$ cat config.mk
export PLATFORM = asap7
export DESIGN_NAME = mmio_port_unit
export DESIGN_NICKNAME = d
export VERILOG_FILES = /design/src/rtl/mmio_port_unit.sv
export SDC_FILE = /design/constraint.sdc
export NUM_CORES = 1
export LEC_CHECK = 0
export ABC_AREA = 0
export CORE_MARGIN = 1.5
export CORE_UTILIZATION = 40
export CORNER = BC
export DETAILED_ROUTE_END_ITERATION = 12
export DONT_BUFFER_PORTS = 1
export GPL_ROUTABILITY_DRIVEN = 0
export HOLD_SLACK_MARGIN = 15.0
export SYNTH_ARGS = -nofsm -noshare
export SYNTH_HDL_FRONTEND = slang
export SYNTH_SLANG_ARGS = --single-unit
export TNS_END_PERCENT = 1
$ cat constraint.sdc
# times in ps, capacitances in fF
create_clock -name clk -period 483 [get_ports clk]
set_input_delay 48.3 -clock clk [delete_from_list [all_inputs] [get_ports clk]]
set_output_delay 48.3 -clock clk [all_outputs]
set_load 1 [all_outputs]
$ cat src/rtl/mmio_port_unit.sv
// CPU data-port splitter: data RAM vs. I/O window holding a TX byte FIFO, a compare timer and a sticky irq.
// Timer/compare/irq logic is built only when MMIO_TIMER_EN is defined; otherwise those registers read 0.
module mmio_port_unit #(
  parameter int          FIFO_DEPTH = 8,
  parameter logic [31:0] IO_BASE    = 32'hFFFF_FF00
) (
  input  logic        clk,
  input  logic        reset,
  input  logic        cpu_memwrite,
  input  logic [31:0] cpu_memaddr,
  input  logic [31:0] cpu_memwritedata,
  output logic [31:0] cpu_memreaddata,
  output logic        ram_we,
  output logic [31:0] ram_addr,
  output logic [31:0] ram_wdata,
  input  logic [31:0] ram_rdata,
  output logic        tx_valid,
  output logic [7:0]  tx_data,
  input  logic        tx_ready,
  output logic        irq
);

  localparam int         AW       = (FIFO_DEPTH > 1) ? $clog2(FIFO_DEPTH) : 1;
  localparam logic [AW:0] FULL_CNT = FIFO_DEPTH[AW:0];

  localparam logic [5:0] OFF_TXDATA = 6'h00;
  localparam logic [5:0] OFF_STATUS = 6'h01;
  localparam logic [5:0] OFF_TIMER  = 6'h02;
  localparam logic [5:0] OFF_TCMP   = 6'h03;
  localparam logic [5:0] OFF_CTRL   = 6'h04;
  localparam logic [5:0] OFF_ISTAT  = 6'h05;

  logic        io_sel;
  logic [5:0]  word_off;
  logic        io_we;
  logic [31:0] io_rdata;

  // Address bits [1:0] never take part in decode; word offset is addr[7:2].
  assign io_sel   = (cpu_memaddr[31:8] == IO_BASE[31:8]);
  assign word_off = cpu_memaddr[7:2];
  assign io_we    = cpu_memwrite & io_sel;

  assign ram_we          = cpu_memwrite & ~io_sel;
  assign ram_addr        = cpu_memaddr;
  assign ram_wdata       = cpu_memwritedata;
  assign cpu_memreaddata = io_sel ? io_rdata : ram_rdata;

  logic [7:0]    fifo_mem [FIFO_DEPTH];
  logic [AW-1:0] rd_ptr;
  logic [AW-1:0] wr_ptr;
  logic [AW:0]   count;
  logic          ovf;
  logic          empty;
  logic          full;
  logic          pop;
  logic          push_req;
  logic          push_ok;
  logic          ovf_set;
  logic          ovf_clr;

  assign empty    = (count == '0);
  assign full     = (count == FULL_CNT);
  assign pop      = tx_valid & tx_ready;
  assign push_req = io_we & (word_off == OFF_TXDATA);
  // A pop in the same cycle frees the slot the push needs, so a full FIFO still accepts it.
  assign push_ok  = push_req & (~full | pop);
  assign ovf_set  = push_req & full & ~pop;
  assign ovf_clr  = io_we & (word_off == OFF_STATUS) & cpu_memwritedata[2];

  assign tx_valid = ~empty;
  assign tx_data  = fifo_mem[rd_ptr];

  always_ff @(posedge clk) begin
    if (push_ok) begin
      fifo_mem[wr_ptr] <= cpu_memwritedata[7:0];
    end
  end

  always_ff @(posedge clk or negedge reset) begin
    if (!reset) begin
      rd_ptr <= '0;
      wr_ptr <= '0;
      count  <= '0;
      ovf    <= 1'b0;
    end else begin
      if (pop) begin
        rd_ptr <= rd_ptr + 1'b1;
      end
      if (push_ok) begin
        wr_ptr <= wr_ptr + 1'b1;
      end
      case ({push_ok, pop})
        2'b10:   count <= count + 1'b1;
        2'b01:   count <= count - 1'b1;
        default: count <= count;
      endcase
      if (ovf_set) begin
        ovf <= 1'b1;
      end else if (ovf_clr) begin
        ovf <= 1'b0;
      end
    end
  end

  logic [31:0] status_rd;
  logic [31:0] timer_rd;
  logic [31:0] tcmp_rd;
  logic [31:0] ctrl_rd;
  logic [31:0] istat_rd;

  assign status_rd = {16'b0, 8'(count), 5'b0, ovf, full, empty};

`ifdef MMIO_TIMER_EN
  logic [31:0] timer;
  logic [31:0] tcmp;
  logic        tmr_en;
  logic        irq_en;
  logic        tmr_hit;
  logic        irq_q;
  logic        hit;
  logic        tmr_hit_next;
  logic [31:0] timer_next;

  // A CPU store to TIMER beats both the increment and the match reload;
  // a hit on the pre-edge value still sets tmr_hit, and a set beats a same-cycle W1C.
  always_comb begin
    hit        = tmr_en & (timer == tcmp);
    timer_next = timer;
    if (io_we && (word_off == OFF_TIMER)) begin
      timer_next = cpu_memwritedata;
    end else if (tmr_en) begin
      timer_next = hit ? 32'd0 : timer + 32'd1;
    end
    tmr_hit_next = tmr_hit;
    if (io_we && (word_off == OFF_ISTAT) && cpu_memwritedata[0]) begin
      tmr_hit_next = 1'b0;
    end
    if (hit) begin
      tmr_hit_next = 1'b1;
    end
  end

  always_ff @(posedge clk or negedge reset) begin
    if (!reset) begin
      timer   <= '0;
      tcmp    <= '0;
      tmr_en  <= 1'b0;
      irq_en  <= 1'b0;
      tmr_hit <= 1'b0;
      irq_q   <= 1'b0;
    end else begin
      timer   <= timer_next;
      tmr_hit <= tmr_hit_next;
      irq_q   <= irq_en & tmr_hit_next;
      if (io_we && (word_off == OFF_TCMP)) begin
        tcmp <= cpu_memwritedata;
      end
      if (io_we && (word_off == OFF_CTRL)) begin
        tmr_en <= cpu_memwritedata[0];
        irq_en <= cpu_memwritedata[1];
      end
    end
  end

  assign timer_rd = timer;
  assign tcmp_rd  = tcmp;
  assign ctrl_rd  = {30'b0, irq_en, tmr_en};
  assign istat_rd = {31'b0, tmr_hit};
  assign irq      = irq_q;
`else
  assign timer_rd = '0;
  assign tcmp_rd  = '0;
  assign ctrl_rd  = '0;
  assign istat_rd = '0;
  assign irq      = 1'b0;
`endif

  always_comb begin
    io_rdata = '0;
    case (word_off)
      OFF_STATUS: io_rdata = status_rd;
      OFF_TIMER:  io_rdata = timer_rd;
      OFF_TCMP:   io_rdata = tcmp_rd;
      OFF_CTRL:   io_rdata = ctrl_rd;
      OFF_ISTAT:  io_rdata = istat_rd;
      default:    io_rdata = '0;
    endcase
  end

  logic unused_bits;
  assign unused_bits = ^{cpu_memaddr[1:0], cpu_memwritedata};

endmodule

==> results of run 1 <==
-- through the flow --
stage / cells / area [sq um] / utilization / power (mW) / hold WS [ps]
global placement: 558 / 60.8 / 0.386 / 0.534 / 31.8
global route: 585 / 63.5 / 0.403 / 0.729 / 15.0
detailed placement: 558 / 60.8 / 0.386 / 0.535 / 31.8
finish: 585 / 63.5 / 0.403 / 0.706 / 16.8
CTS: 585 / 63.5 / 0.403 / 0.711 / 15.0
floorplan: 555 / 65.4 / - / 0.525 / 31.4
-- routing by layer --
layer	vias to the layer above	wire length, um	GRT usage
M6	2	1	0.00179
M2	2258	512	0.139
M4	151	146	0.0308
M1	1628	-	-
M3	302	637	0.128
M5	16	101	0.0359
M7	-	0	0
-- worst max-delay path, stage by stage, from the launching register on --
cell and delay [ps]:
DFFASRHQNx1 120, INVx1 43, OA211x2 43, OR3x1 22, OA21x2 14
-- final cells by class --
cell class                      instances  area [sq um]  share of cell area
Inverter                               49          2.17              0.0342
Sequential cell                        75          22.8               0.359
Multi-Input combinational cell        327          32.4               0.509
Tie cell                               12         0.525             0.00826
Timing Repair Buffer                   14          1.06              0.0168
Clock buffer                           13          1.69              0.0266
Tap cell                               92          2.68              0.0422
Clock inverter                          3         0.219             0.00344
-- synth_stat cells (all sizes together) --
cell type  count
AND4          15
TIEHI          1
OR4            1
DFFASRHQN     11
OR3           12
AOI211         1
AO22           1
INV           49
AOI21          2
XNOR2          7
NOR2          12
NAND2         76
AND2          30
BUF           92
AO21          51
AND5           7
DFFHQN        64
OR5            2
AND3          11
TIELO          1
NAND3          2
OA211         24
OA21          72
FA             1
-- final timing paths --
kind                                     startpoint  cells after the start  slack, ps                       end
setup / recovery              rd_ptr[1]$_DFFE_PN0P_                      4        141                tx_data[3]
hold reg to reg            fifo_mem[3][0]$_DFFE_PP_                      2         46  fifo_mem[3][0]$_DFFE_PP_
setup reg to reg               count[0]$_DFFE_PN0P_                      5        196  fifo_mem[3][6]$_DFFE_PP_
hold / removal                         cpu_memwrite                      3         17      count[1]$_DFFE_PN0P_
min in group asynchronous                     reset                      3         25     wr_ptr[2]$_DFFE_PN0P_
max in group asynchronous                     reset                      3        446     rd_ptr[0]$_DFFE_PN0P_
-- power groups by stage --
| stage | sequential [mW] | clock, mW | combinational, mW |
|---|---|---|---|
| after floorplan | 0.267 | 0 | 0.258 |
| after global placement | 0.287 | 0 | 0.246 |
| after detailed placement | 0.288 | 0 | 0.248 |
| after CTS | 0.279 | 0.178 | 0.254 |
| after global routing | 0.280 | 0.185 | 0.264 |
| final | 0.279 | 0.176 | 0.252 |
-- registers in the layout, indices dropped and copies added, names as in the netlist --
| register | count |
|---|---|
| fifo_mem | 64 |
| count | 4 |
| rd_ptr | 3 |
| wr_ptr | 3 |
| ovf | 1 |
-- logic make-up (layout without fill, tap and decap cells) --
logic type | Yosys count | after routing | synth area share
compound gates | 151 | 151 | 0.233
xor+xnor | 7 | 7 | 0.0173
fa+ha+maj | 1 | 1 | 0.00314
simple gates | 168 | 168 | 0.244
flops | 75 | 75 | 0.352
other cells | 2 | 12 | 0.00135
buf+inv | 141 | 79 | 0.149
-- timing repair --
item,CTS,global route
endpoints found under the setup margin,0,0
hold buffers,11,0
endpoints found under the hold margin,75,0
==> reports/qor.txt, run 1 <==
leading cell type in the layout, fill and taps excluded = OA21x2
synthesized cell area = 64.9 sq um
overall routing resource usage = 0.0682
Die Ht = 15.7 um
Seq/Total Area, Yosys = 0.352
Synth area leaders = DFFHQNx1, OA21x2, NAND2x1, BUFx2, AO21x1
DRC violations left = 0
iteration count of the initial detailed-routing pass = 4
crit path DAT = 293 ps
share of cells above drive strength 1 = 0.351
Worst Hold Class = in2reg
Clock power frac = 0.249
die extent in x = 15.7 um
final setup TNS = 0 ps
largest net degree at the start of global routing = 41
post-CTS setup buffers = 0
via density per instance = 7.45
worst-case clock buffer depth = 2
global-route wire length before repair = 2120 um
Comb pwr share = 0.357
RSZ-0062 raised after global routing = false
per-cell routed wire length = 2.39 um
Max FO, Critical Path = 33
Post-DRT Antenna Nets = 0
I/O pin cnt = 207
Diodes inserted = 0
Fin. Hold Viols = 0
Netlist cell types = 30
Initial Util = 0.412
Worst Path Required = 435 ps
cells resized by post-CTS repair = 0
Post-Syn Instances = 545
area growth from synthesis to layout = -2.15%
Worst-path clk slew = 19 ps
WL final = 1400 um
Period minus WS final = 342 ps
Worst Clk Skew = 3.51 ps
Worst setup EP type = output port
core area = 158 sq um
Rel. slew slack = 0.418
number of buffers created by CTS = 9
Sw Ratio = 0.326
Worst Setup Slack, final = 141 ps
# clock sinks = 75
final setup vio count = 0
most frequent cells in the layout = OA21x2, NAND2x1, DFFHQNx1
vias in the first global route = 4031
final worst path period share = 0.707
Via Count = 4357
P per Cell Area = 11100 nW/um^2
H-Tree Depth = 3
gr ovfl total = 0
NetSw = 0.230 mW
fin nets = 589
share of power burned in registers = 0.395
CTS tree = built
setup slack at placement = 192 ps
Syn Area/Cell = 0.119 sq um
Yosys top cell by area = DFFHQNx1
die area = 248 sq um
worst skew pair latency = 48 ps
Port-buffer cells = 0
Worst VDD drop = 2.51 mV
CTS root buf = BUFx4
Crit Path Class = reg2out
Starting DRT DRC Count = 86
Max Transition Viols Final = 0
worst slew pin tran = 186 ps
CP Launch Type = flop
FMAX = 2.93 GHz
static leakage = 42.3 nW
Max Cap Viol = 0
Synth top area share = 0.287
outcome = completed
filler cell count = 808
Ys Warns = 1
Final HPWL DP = 1040 um
#FFs+latches synth = 75
internal power = 0.476 mW
num rows = 46
No activity file was read; power rests on OpenSTA's default activity.
==> inputs of run 2 (changes only) <==
--- a/config.mk
+++ b/config.mk
@@ -5,7 +5,7 @@
 export SDC_FILE = /design/constraint.sdc
 export NUM_CORES = 1
 export LEC_CHECK = 0
-export ABC_AREA = 0
+export ABC_AREA = 1
 export CORE_MARGIN = 1.5
 export CORE_UTILIZATION = 40
 export CORNER = BC
==> constraint.sdc (replaced) <==
# times in ps, capacitances in fF
create_clock -name clk -period 325 [get_ports clk]
set_input_delay 32.5 -clock clk [delete_from_list [all_inputs] [get_ports clk]]
set_output_delay 32.5 -clock clk [all_outputs]
set_load 1 [all_outputs]
==> run 2 against run 1 <==
Compared with the run above: synthesized cell count grew 13%; design area grew 25%; critical endpoint is now tx_data[1]; critical path depth grew 2; critical path type unchanged; clock power grew 54%; setup slack lost 86 ps; worst hold slack gained 0.29 ps; die area grew 18%.
==> reports/qor.txt, run 2 <==
outcome = completed
DRC violations left = 0
RSZ-0062 raised after global routing = false
via density per instance = 7.26
simple-gate share of the synthesized area = 0.348
most frequent cells in the layout = DFFHQNx1, OAI21x1, INVx1
most frequent cell after synthesis = BUFx2
area share of fa/ha/maj cells after synthesis = 0.00256
Die Ht = 17.1 um
I/O pin cnt = 207
Max FO, Critical Path = 16
worst-case clock buffer depth = 2
Synth top area share = 0.234
Max Cap Viol = 0
Pwr Total = 1.08 mW
largest family of logic cells by synthesized area = simple AND/OR/NAND/NOR gates
Critical Path Start = rd_ptr[1]$_DFFE_PN0P_
Yosys top cell by area = DFFHQNx1
Post-DRT Antenna Nets = 0
worst skew pair latency = 47 ps
number of buffers created by CTS = 9
Ys Warns = 1
worst slew pin tran = 112 ps
fin nets = 678
post-CTS setup buffers = 0
Starting DRT DRC Count = 122
Worst R2R Setup Slack = 76 ps
Syn Area/Cell = 0.129 sq um
synthesized cell area = 79.7 sq um
Synth area leaders = DFFHQNx1, NAND3x1, OAI21x1, BUFx2, DFFASRHQNx1
P per Cell Area = 13700 nW/um^2
global-route wire length before repair = 2510 um
Max Transition Viols Final = 0
complex-gate fraction of the synthesized area = 0.202
FMAX = 3.70 GHz
r2r endpoint = count[2]$_DFFE_PN0P_
XOR/XNOR Fraction of Synth Area = 0.0141
leading cell type in the layout, fill and taps excluded = DFFHQNx1
Port-buffer cells = 0
final worst path period share = 0.831
crit path DAT = 238 ps
core area = 194 sq um
Post-Syn Instances = 618
Biggest register = fifo_mem
largest net degree at the start of global routing = 33
Seq/Total Area, Yosys = 0.287
Synth top cells by count = BUFx2, DFFHQNx1, OAI21x1
vias in the first global route = 4668
static leakage = 47.6 nW
Storage cell area = 22.8 sq um
area growth from synthesis to layout = -0.659%
Initial Util = 0.410
per-cell routed wire length = 2.39 um
Multi-input gate area = 45.1 sq um
die extent in x = 17.1 um
Worst Path Required = 293 ps
CP Launch Type = flop
ys flop type = DFFHQNx1
final setup vio count = 0
Hold Path Origin = cpu_memwritedata[2]
Worst VDD drop = 6.09 mV
WL final = 1630 um
cells resized by post-CTS repair = 0
CTS root buf = BUFx4
share of flip-flops with an asynchronous set or reset = 0.147
gr ovfl total = 0
Period minus WS final = 270 ps
Netlist cell types = 39
Rel. slew slack = 0.651
CP endpoint = tx_data[1]
Crit Path Class = reg2out
Final HPWL DP = 1240 um
R2R Path Start = count[2]$_DFFE_PN0P_
Worst Clk Skew = 2.80 ps
Worst Hold Class = in2reg
share of cells above drive strength 1 = 0.253
largest registers = fifo_mem: 64 flops, count: 4 flops
Fin. Hold Viols = 0
Largest register FFs = 64
cells on worst reg2reg path = 10
Worst-path clk slew = 17 ps
#FFs+latches synth = 75
Worst setup EP type = output port
CTS tree = built
Via Count = 4956
filler cell count = 954
num rows = 51
H-Tree Depth = 3
die area = 293 sq um
# clock sinks = 75
final setup TNS = 0 ps
overall routing resource usage = 0.0670
iteration count of the initial detailed-routing pass = 4
Diodes inserted = 0
-- run 2: cell count changes in the layout (fill, tap and decap cells not counted), moves of 20 or more --
cell     before  now
OA21x2       72    0
NAND2x1      69   44
AOI21x1       2   28
BUFx2        12   32
OAI21x1       0   62
AO21x1       51   23
NOR2x1       12   41
NAND3x1       1   52
OA211x2      24    0
-- run 2: how the worst min path moves through the flow --
| stage | end | slack, ps | cells past startpoint |
|---|---|---|---|
| floorplan | count[0]$_DFFE_PN0P_ | 16 | 0 |
| global placement | count[3]$_DFFE_PN0P_ | 16 | 0 |
| detailed placement | count[3]$_DFFE_PN0P_ | 16 | 0 |
| CTS | rd_ptr[2]$_DFFE_PN0P_ | 15 | 3 |
| global route | fifo_mem[3][2]$_DFFE_PP_ | 16 | 3 |
| finish | fifo_mem[3][2]$_DFFE_PP_ | 17 | 3 |
-- run 2: kinds of logic after synthesis --
group           Yosys count
fa+ha+maj                 1
flops                    75
buf+inv                 165
other cells               2
simple gates            231
xor+xnor                  7
compound gates          137
-- run 2: cell type report --
class	instances	share of cell area
Inverter	69	0.0405
Timing Repair Buffer	34	0.0321
Tie cell	12	0.00663
Sequential cell	75	0.289
Multi-Input combinational cell	376	0.570
Clock buffer	15	0.0249
Tap cell	102	0.0376
-- run 2: routing by layer --
metal	up-vias	routed length (um)	GRT usage
M2	2585	580	0.137
M3	278	811	0.138
M5	4	122	0.0322
M6	0	1	0.000210
M1	1855	-	-
M4	234	118	0.0191
M7	-	0	0
-- run 2: report_power, final --
group / internal (mW) / leakage [nW] / switching, mW
Sequential: 0.366 / 10.5 / 0.0301
Clock: 0.150 / 1.63 / 0.121
Combinational: 0.174 / 35.4 / 0.240
Total: 0.690 / 47.6 / 0.392
-- run 2: stage by stage --
stage	worst slack (ps)	cell area, sq um	cells	util	hold slack, ps
floorplan	89.5	80.1	628	-	15.6
global placement	81.0	75.0	638	0.386	16.1
detailed placement	76.8	75.0	638	0.386	16.1
CTS	56.6	79.1	682	0.407	15.2
global route	45.1	79.1	683	0.408	15.5
finish	54.8	79.1	683	0.408	17.1
-- run 2: timing repair --
action | CTS | global route
endpoints found under the setup margin | 0 | 0
hold endpoints to repair | 79 | 1
hold buffers | 29 | 1
-- run 2: worst max-delay path, cell delays in order (launching register included) --
cell	delay, ps
DFFASRHQNx1	56
INVx1	48
AO21x1	23
AOI21x1	9
AOI221x1	17
NOR2x1	10
AO21x1	20
==> inputs of run 3 (changes only) <==
--- a/config.mk
+++ b/config.mk
@@ -5,7 +5,7 @@
 export SDC_FILE = /design/constraint.sdc
 export NUM_CORES = 1
 export LEC_CHECK = 0
-export ABC_AREA = 1
+export ABC_AREA = 0
 export CORE_MARGIN = 1.5
 export CORE_UTILIZATION = 40
 export CORNER = BC
==> constraint.sdc (replaced) <==
# times in ps, capacitances in fF
create_clock -name clk -period 280 [get_ports clk]
set_input_delay 28 -clock clk [delete_from_list [all_inputs] [get_ports clk]]
set_output_delay 28 -clock clk [all_outputs]
set_load 1 [all_outputs]
==> run 3 against run 2 <==
Compared with the run above: critical path depth down 2; clock power up 7%; non-clock buffer count up 9; routed wire length down 13%; clock skew about the same; combinational power up 15%; worst hold slack better by 0.46 ps.
==> reports/qor.txt, run 3 (synthesis results as in run 1) <==
Port-buffer cells = 0
Worst Hold Class = in2reg
r2r endpoint = fifo_mem[5][4]$_DFFE_PP_
DRT M2 WL = 518 um
post-CTS setup buffers = 0
CTS root buf = BUFx4
worst-case clock buffer depth = 2
iteration count of the initial detailed-routing pass = 4
Die Ht = 15.7 um
share of power burned in registers = 0.373
Post-DRT Antenna Nets = 0
NetSw = 0.410 mW
R2R Path Start = count[2]$_DFFE_PN0P_
largest registers = fifo_mem: 64 flops, count: 4 flops
vias in the first global route = 4199
crit path DAT = 233 ps
final setup vio count = 0
Max Cap Viol = 0
Rel. slew slack = 0.691
static leakage = 44.1 nW
Max Transition Viols Final = 0
gr ovfl total = 0
P per Cell Area = 18600 nW/um^2
Via Count = 4508
Biggest register = fifo_mem
# clock sinks = 75
FMAX = 3.84 GHz
Worst-path clk slew = 17 ps
number of buffers created by CTS = 9
Fin. Hold Viols = 0
die area = 248 sq um
Cells after DPL = 560
global-route wire length before repair = 2150 um
most frequent cells in the layout = OA21x2, NAND2x1, DFFHQNx1
Slowest-stage cell, CP = OA211x2
I/O pin cnt = 207
Comb pwr share = 0.389
Largest register FFs = 64
CTS tree = built
leading cell type in the layout, fill and taps excluded = OA21x2
RSZ-0062 raised after global routing = false
CP peak stage delay = 48 ps
Final Instance Count excl. Fillers = 614
largest net degree at the start of global routing = 44
share of cells above drive strength 1 = 0.387
most utilized layer in the global route result = M2
Clock power frac = 0.238
cells on worst reg2reg path = 7
WL final = 1430 um
Starting DRT DRC Count = 115
Worst Clk Skew = 2.80 ps
M4 usage = 0.0294
M4 wire length = 154 um
Diodes inserted = 0
Period minus WS final = 261 ps
core area = 158 sq um
critical path cell sequence = BUFx3 -> OA211x2 -> OR3x1 -> OA21x2
Crit Path Class = reg2out
M2 Track Usage GR = 0.141
Worst R2R Setup Slack = 24 ps
fin nets = 618
worst slew pin tran = 98.8 ps
Initial Util = 0.412
Sw Ratio = 0.336
final worst path period share = 0.931
Final HPWL DP = 1040 um
per-cell routed wire length = 2.33 um
Worst setup EP type = output port
Critical Path Start = rd_ptr[1]$_DFFE_PN0P_
CP Launch Type = flop
final setup TNS = 0 ps
outcome = completed
worst skew pair latency = 47 ps
internal power = 0.812 mW
CP endpoint = tx_data[4]
Worst VDD drop = 4.33 mV
via density per instance = 7.34
area growth from synthesis to layout = 1.06%
H-Tree Depth = 3
Max FO, Critical Path = 43
overall routing resource usage = 0.0690
M3 Resource Use GR = 0.132
DR WL M3 = 642 um
num rows = 46
Worst Path Required = 252 ps
die extent in x = 15.7 um
DRC violations left = 0
==> run 3: cell types whose count changed in the layout (fill, tap and decap cells not counted), sizes merged, moves of 8 or more <==
cell	delta
AO221	-15
OR3	+12
NAND2	+13
NOR3	-8
NOR2	-40
OA21	+72
OAI21	-62
AOI21	-26
INV	-17
OA211	+24
AO21	+28
NAND3	-52
==> run 3: area by class of cell <==
class / count / area, sq um
Inverter: 49 / 2.17
Clock buffer: 13 / 1.57
Timing Repair Buffer: 43 / 3.27
Clock inverter: 3 / 0.219
Tap cell: 92 / 2.68
Multi-Input combinational cell: 327 / 32.4
Sequential cell: 75 / 22.8
Fill cell: 812 / 92.0
Tie cell: 12 / 0.525
==> run 3: metal layers <==
layer  up-vias  part of all wire
M7           -                 0
M2        2327              0.36
M6           0           0.00070
M5          14             0.077
M1        1685                 -
M4         158              0.11
M3         324              0.45
==> run 3: worst max-delay path, delay by kind of cell (launching register included) <==
kind / cells / cell delay (ps)
AO/OA/AOI/OAI: 2 / 63
AND/OR/NAND/NOR: 1 / 22
buffers and inverters: 1 / 40
flip-flops: 1 / 47
==> run 3: how the worst min path moves through the flow <==
stage	startpoint	cells after the start	slack [ps]	endpoint
after floorplan	reset	0	11	count[0]$_DFFE_PN0P_
after global placement	reset	0	12	ovf$_DFFE_PN0P_
after detailed placement	reset	0	12	ovf$_DFFE_PN0P_
after CTS	cpu_memwritedata[4]	3	16	fifo_mem[4][4]$_DFFE_PP_
after global routing	cpu_memwritedata[4]	3	15	fifo_mem[7][4]$_DFFE_PP_
final	cpu_memwritedata[0]	3	18	fifo_mem[6][0]$_DFFE_PP_
==> run 3: what timing repair did <==
item / 4_1_cts / 5_1_grt
hold buffers: 37 / 1
gates resized for setup: 0 / 0
hold endpoints to repair: 82 / 1
==> run 3: power by group through the flow <==
stage                     logic (mW)  clock network (mW)  registers, mW
after floorplan                0.445                   0          0.460
after global placement         0.457                   0          0.470
after detailed placement       0.457                   0          0.471
after CTS                      0.479               0.292          0.456
after global routing           0.498               0.306          0.458
final                          0.476               0.290          0.456
==> run 3: per-stage QoR <==
| step | worst slack, ps | power, mW | instance area [sq um] | util | hold slack (ps) |
|---|---|---|---|---|---|
| 6_report | 19.4 | 1.22 | 65.6 | 0.416 | 17.5 |
| 5_1_grt | 8.98 | 1.26 | 65.6 | 0.416 | 15.5 |
| 4_1_cts | 19.7 | 1.23 | 65.6 | 0.416 | 15.9 |
| 3_5_place_dp | 37.4 | 0.927 | 61.1 | 0.387 | 11.5 |
| 3_3_place_gp | 40.7 | 0.927 | 61.1 | 0.387 | 11.5 |
| 2_1_floorplan | 53.2 | 0.906 | 65.4 | - | 11.1 |
